==> src/rtl/psum_drain.sv <==
// Drain stage of the pointwise systolic array: requantizes partial sums and streams them out via a FIFO.
// Optional macro RELU_EN: forces negative activations to zero after clamping.
module psum_drain #(
   parameter int INTER_BITWIDTH = 65,
   parameter int ACT_BITWIDTH   = 16,
   parameter int SHIFT_BITWIDTH = 6,
   parameter int CNT_BITWIDTH   = 16,
   parameter int FIFO_DEPTH     = 8
) (
   input  logic                      clk,
   input  logic                      reset,
   input  logic                      start,
   input  logic [SHIFT_BITWIDTH-1:0] cfg_shift,
   input  logic [CNT_BITWIDTH-1:0]   cfg_num_out,
   input  logic                      psum_valid,
   output logic                      psum_ready,
   input  logic [INTER_BITWIDTH-1:0] psum_in,
   output logic                      act_valid,
   input  logic                      act_ready,
   output logic [ACT_BITWIDTH-1:0]   act_out,
   output logic                      busy,
   output logic                      done,
   output logic                      sat_flag
);

   localparam int PW = $clog2(FIFO_DEPTH);
   localparam int OW = PW + 1;
   localparam int XW = INTER_BITWIDTH + 1;

   localparam logic signed [XW-1:0] ACT_MAX = {{(XW-ACT_BITWIDTH+1){1'b0}}, {(ACT_BITWIDTH-1){1'b1}}};
   localparam logic signed [XW-1:0] ACT_MIN = {{(XW-ACT_BITWIDTH+1){1'b1}}, {(ACT_BITWIDTH-1){1'b0}}};
   localparam logic signed [XW-1:0] RND_ONE = {{(XW-1){1'b0}}, 1'b1};
   localparam logic [SHIFT_BITWIDTH-1:0] SH_ONE  = {{(SHIFT_BITWIDTH-1){1'b0}}, 1'b1};
   localparam logic [CNT_BITWIDTH-1:0]   CNT_ONE = {{(CNT_BITWIDTH-1){1'b0}}, 1'b1};
   localparam logic [PW-1:0]             PTR_ONE = {{(PW-1){1'b0}}, 1'b1};
   localparam logic [OW-1:0]             OCC_ONE = {{(OW-1){1'b0}}, 1'b1};
   localparam logic [OW-1:0]             OCC_MAX = OW'(FIFO_DEPTH);

   typedef enum logic [1:0] {
      IDLE  = 2'd0,
      DRAIN = 2'd1,
      DONE  = 2'd2
   } state_t;

   state_t state, next_state;

   logic [SHIFT_BITWIDTH-1:0] shift_r;
   logic [CNT_BITWIDTH-1:0]   num_r;
   logic [CNT_BITWIDTH-1:0]   accepted_r;
   logic [CNT_BITWIDTH-1:0]   popped_r;
   logic                      s1_valid_r;
   logic [INTER_BITWIDTH-1:0] s1_data_r;
   logic                      s2_valid_r;
   logic [ACT_BITWIDTH-1:0]   s2_data_r;
   logic [ACT_BITWIDTH-1:0]   mem_r [FIFO_DEPTH];
   logic [PW-1:0]             wr_ptr_r;
   logic [PW-1:0]             rd_ptr_r;
   logic [OW-1:0]             count_r;
   logic                      sat_r;

   logic                      start_acc_s;
   logic                      psum_xfer_s;
   logic                      pop_s;
   logic [OW-1:0]             occupancy_s;
   logic signed [XW-1:0]      ext_s;
   logic signed [XW-1:0]      rnd_s;
   logic signed [XW-1:0]      sum_s;
   logic signed [XW-1:0]      shifted_s;
   logic [ACT_BITWIDTH-1:0]   q_s;
   logic                      sat_hit_s;

   assign start_acc_s = start && (state == IDLE);
   // Occupancy counts results still in the pipeline, so a full FIFO can never be overrun.
   assign occupancy_s = count_r + (s1_valid_r ? OCC_ONE : {OW{1'b0}})
                                + (s2_valid_r ? OCC_ONE : {OW{1'b0}});
   assign psum_ready  = (state == DRAIN) && (accepted_r < num_r) && (occupancy_s < OCC_MAX);
   assign psum_xfer_s = psum_valid && psum_ready;
   assign act_valid   = (count_r != {OW{1'b0}});
   assign act_out     = act_valid ? mem_r[rd_ptr_r] : {ACT_BITWIDTH{1'b0}};
   assign pop_s       = act_valid && act_ready;
   assign busy        = (state != IDLE);
   assign done        = (state == DONE);
   assign sat_flag    = sat_r;

   // State register.
   always_ff @(posedge clk) begin
      if (reset) state <= IDLE;
      else       state <= next_state;
   end

   // Next-state decode.
   always_comb begin
      next_state = state;
      case (state)
         IDLE: begin
            if (start) next_state = (cfg_num_out == {CNT_BITWIDTH{1'b0}}) ? DONE : DRAIN;
            else       next_state = IDLE;
         end
         DRAIN: begin
            if (pop_s && ((popped_r + CNT_ONE) == num_r)) next_state = DONE;
            else                                          next_state = DRAIN;
         end
         DONE:    next_state = IDLE;
         default: next_state = IDLE;
      endcase
   end

   // Job configuration, handshake counters and sticky saturation flag.
   always_ff @(posedge clk) begin
      if (reset) begin
         shift_r    <= {SHIFT_BITWIDTH{1'b0}};
         num_r      <= {CNT_BITWIDTH{1'b0}};
         accepted_r <= {CNT_BITWIDTH{1'b0}};
         popped_r   <= {CNT_BITWIDTH{1'b0}};
         sat_r      <= 1'b0;
      end else if (start_acc_s) begin
         shift_r    <= cfg_shift;
         num_r      <= cfg_num_out;
         accepted_r <= {CNT_BITWIDTH{1'b0}};
         popped_r   <= {CNT_BITWIDTH{1'b0}};
         sat_r      <= 1'b0;
      end else begin
         if (psum_xfer_s) accepted_r <= accepted_r + CNT_ONE;
         if (pop_s)       popped_r   <= popped_r + CNT_ONE;
         if (s1_valid_r && sat_hit_s) sat_r <= 1'b1;
      end
   end

   // Requantize: round half up, arithmetic shift, clamp to activation range.
   always_comb begin
      ext_s = {s1_data_r[INTER_BITWIDTH-1], s1_data_r};
      if (shift_r != {SHIFT_BITWIDTH{1'b0}}) rnd_s = RND_ONE <<< (shift_r - SH_ONE);
      else                                   rnd_s = {XW{1'b0}};
      sum_s     = ext_s + rnd_s;
      shifted_s = sum_s >>> shift_r;
      q_s       = shifted_s[ACT_BITWIDTH-1:0];
      sat_hit_s = 1'b0;
      if (shifted_s > ACT_MAX) begin
         q_s       = ACT_MAX[ACT_BITWIDTH-1:0];
         sat_hit_s = 1'b1;
      end else if (shifted_s < ACT_MIN) begin
         q_s       = ACT_MIN[ACT_BITWIDTH-1:0];
`ifdef RELU_EN
         sat_hit_s = 1'b0;
`else
         sat_hit_s = 1'b1;
`endif
      end else begin
         q_s       = shifted_s[ACT_BITWIDTH-1:0];
      end
`ifdef RELU_EN
      if (q_s[ACT_BITWIDTH-1]) q_s = {ACT_BITWIDTH{1'b0}};
      else                     q_s = q_s;
`endif
   end

   // Two-stage pipeline: S1 captures the psum, S2 holds the requantized activation.
   always_ff @(posedge clk) begin
      if (reset) begin
         s1_valid_r <= 1'b0;
         s1_data_r  <= {INTER_BITWIDTH{1'b0}};
         s2_valid_r <= 1'b0;
         s2_data_r  <= {ACT_BITWIDTH{1'b0}};
      end else begin
         s1_valid_r <= psum_xfer_s;
         if (psum_xfer_s) s1_data_r <= psum_in;
         s2_valid_r <= s1_valid_r;
         if (s1_valid_r)  s2_data_r <= q_s;
      end
   end

   // FIFO pointers and occupancy.
   always_ff @(posedge clk) begin
      if (reset) begin
         wr_ptr_r <= {PW{1'b0}};
         rd_ptr_r <= {PW{1'b0}};
         count_r  <= {OW{1'b0}};
      end else begin
         if (s2_valid_r) wr_ptr_r <= wr_ptr_r + PTR_ONE;
         if (pop_s)      rd_ptr_r <= rd_ptr_r + PTR_ONE;
         case ({s2_valid_r, pop_s})
            2'b10:   count_r <= count_r + OCC_ONE;
            2'b01:   count_r <= count_r - OCC_ONE;
            default: count_r <= count_r;
         endcase
      end
   end

   // FIFO storage; stale entries are masked by act_valid so no reset is needed.
   always_ff @(posedge clk) begin
      if (s2_valid_r) mem_r[wr_ptr_r] <= s2_data_r;
   end

endmodule

==> config.mk <==
export PLATFORM = ihp-sg13g2
export DESIGN_NAME = psum_drain
export DESIGN_NICKNAME = d
export VERILOG_FILES = /design/src/rtl/psum_drain.sv
export SDC_FILE = /design/constraint.sdc
export NUM_CORES = 1
export LEC_CHECK = 0
export BUFFER_PORTS_ARGS = -buffer_cell sg13g2_buf_2
export CAP_MARGIN = 15
export CORE_ASPECT_RATIO = 0.75
export CORE_UTILIZATION = 58
export CTS_BUF_LIST = sg13g2_buf_16
export DETAILED_ROUTE_END_ITERATION = 10
export GPL_TIMING_DRIVEN = 0
export PLACE_DENSITY = 0.86
export SLEW_MARGIN = 25
export SYNTH_ARGS = -nofsm -noshare
export SYNTH_HDL_FRONTEND = slang
export SYNTH_SLANG_ARGS = --single-unit
==> constraint.sdc <==
create_clock -name clk -period 8.5 [get_ports clk]
set_input_delay 0.85 -clock clk [delete_from_list [all_inputs] [get_ports clk]]
set_output_delay 0.85 -clock clk [all_outputs]
set_load 0.02 [all_outputs]
==> impl_metrics.toml <==
[pwr]
total_power_mw = 4.15
power.static_leakage_nw = 2300
powerDensity_nw_per_um2 = 65.7
vdd_drop_max_uv = 3050

[logic_synthesis]
avgSynthCellArea_um2 = 13.1
ys_seq_area_frac = 0.247
synth-seq-cells = 281
syn_area_um2 = 55800
yosysTopAreaCellShare = 0.247
synth_top_area_cell = "dfrbpq_1"
synthFlopType = "dfrbpq_1"
syn_inst = 4260
synthTopCellsByArea = "dfrbpq_1 (25%), mux2_1 (6.5%), nand2_1 (6.2%)"
ys_warn_count = 1
synth.distinct_cells = 42

[final_layout]
layout-drive-gt1-share = 0.0884
seq_area_um2 = 13800
layout_common_cells = "buf_1 (736), nand2_1 (477), a21oi_1 (343)"
syn2layout_area_growth_pct = 13.2
finalNetCount = 5075
stdcell_area_um2 = 63100
final_util = 0.667
layout_commonest_cell = "buf_1"
insertedDiodeCount = 0
n_fill_cell = 4894
multi_input_area_um2 = 35000

[critical_path]
r2r_cells = 37
rr_endpoint = "s2_data_r[14]"
cp-start-kind = "flop"
ff2ff_setup_slack_ps = 160
crit_path_start = "shift_r[0]"
end_kind = "flop"
crit_path_frequent_cell = "buf_1"
reg2reg_from = "shift_r[0]"
cp.arrival_ps = 8480
path_class = "reg -> reg"
crit_path_end = "s2_data_r[14]"
worstPathMaxFanout = 8
cpPeakStageDelay_ps = 440
cp.required_ps = 8640
critical-path-slowest-cell = "buf_1"

[detailed_routing]
drt_first_pass_iters = 8
routed_wl_um = 195000
drc = 0
vias_per_cell = 7.50
vias = 37400
drtAntennaViolNets = 0
wire_per_inst_um = 39.0
drt-initial-drc-count = 5373

[floorplanning]
die-area_um2 = 119000
fp.dieW_um = 393
die_y_um = 304
core-area_um2 = 94600
io_pins = 113
std_cell_rows = 70
initial_utilization = 0.589
tapCellCount = 0

[timing]
fin_skew_ps = 12.5
relSlewSlack = 0.696
fin_crit_sh = 0.981
hold_viol_final = 0
rsz0062_at_grt = "no"
setup_tns_ps = 0
worstMarginPinSlew_ps = 763
fmax_ghz = 0.120
setup_viol = 0
slew_viol_final = 0
min_period_ps = 8340
drv_fanout = 0

[clock_tree]
h-tree-depth = 3
cts_root_buf = "buf_16"
cts.clk_slew.worst_paths_ps = 20
clk_path_buf_depth = 3
cts_tree = "done"
cts_sinks = 281
cts_resized = 0
cts_hold_buf = 0
clock_latency_ps = 290
cts_setup_buffers = 0
cts_buffers = 45

[grt]
grt-ovfl-total = 0
grt_pass1_wl_um = 276000
antenna_found_initial = 0
track_usage = 0.205
grt_max_degree = 9
grt_pass1_vias = 35100

[place]
numPortBuffers = 109
place.gp.congestion = 0.715
place.detailed.hpwl_um = 161000
post_dp_cell_area_um2 = 60900

[status]
status = "finished, final reports clean"

[hold_path]
hp-class = "reg -> reg"

[run]
drv_cap = 0
==> worst max-delay path: cells and delay by family (launching register included) <==
kind	cells	cell delay, ps
AOI/OAI and AO/OA	4	680
buffers and inverters	28	6440
DFF	1	180
muxes	1	290
and+or+nand+nor	4	570
==> power by group <==
| part | internal [mW] | switching, mW | total [mW] |
|---|---|---|---|
| sequential | 1.86 | 0.0121 | 1.87 |
| combinational | 0.353 | 0.634 | 0.987 |
| clock | 0.855 | 0.432 | 1.29 |
==> layout make-up <==
class	instances	share of cell area
Multi-Input combinational cell	3217	0.555
Sequential cell	281	0.218
Buffer	665	0.102
Timing Repair Buffer	396	0.0486
Clock buffer	50	0.0359
Tie cell	281	0.0323
Inverter	96	0.00836
Clock inverter	1	0.0000862
==> how the worst min path moves through the flow <==
stage / startpoint / endpoint / slack, ps / depth (start not counted)
floorplan: state[1] / state[1] / 260 / 1
global placement: state[1] / state[0] / 280 / 1
detailed placement: state[1] / state[1] / 290 / 1
CTS: state[1] / state[1] / 290 / 1
global route: state[1] / state[1] / 310 / 1
finish: state[1] / state[1] / 300 / 1
==> sequential cells by signal (all words and copies together) (netlist names), named ones only <==
| signal | flops |
|---|---|
| s2_valid_r | 1 |
| num_r | 16 |
| s2_data_r | 16 |
| count_r | 4 |
| accepted_r | 16 |
| wr_ptr_r | 3 |
| popped_r | 16 |
| rd_ptr_r | 3 |
| s1_data_r | 65 |
| sat_flag | 1 |
| mem_r | 128 |
| s1_valid_r | 1 |
| shift_r | 6 |
| state | 2 |
==> logic make-up after synthesis <==
kind of cell,count (synthesis),share of synthesized area
other,1,0.000130
and+or+nand+nor,1844,0.301
buffers and inverters,761,0.125
muxes,265,0.109
AOI/OAI and AO/OA,932,0.173
DFF,281,0.247
xor gates and xnor gates,176,0.0458
==> cell usage after synthesis (93+ instances only) <==
library cell and instances:
xnor2_1 128, and2_1 101, nand2_1 477, inv_1 93, buf_2 121, a21oi_1 343
a221oi_1 124, mux2_1 201, nor4_1 99, dfrbpq_1 281, nor3_1 138, nand3_1 183
buf_1 449, o21ai_1 292, nand4_1 108, nor2_1 306
==> stage by stage <==
| stage | std cells | setup WS [ps] | hold WS, ps |
|---|---|---|---|
| 2_1_floorplan | 4540 | 4840 | 260 |
| 3_3_place_gp | 4649 | 3700 | 277 |
| 3_5_place_dp | 4936 | 811 | 288 |
| 4_1_cts | 4987 | 767 | 294 |
| 5_1_grt | 4987 | 391 | 314 |
| 6_report | 4987 | 161 | 296 |
==> per-layer routing <==
layer	vias up	wire [um]	GRT usage
Metal1	16300	-	-
Metal2	16200	65000	0.384
Metal4	1148	27300	0.0383
Metal5	-	20000	0.0537
Metal3	3790	82400	0.343
No activity file was read; power rests on OpenSTA's default activity.
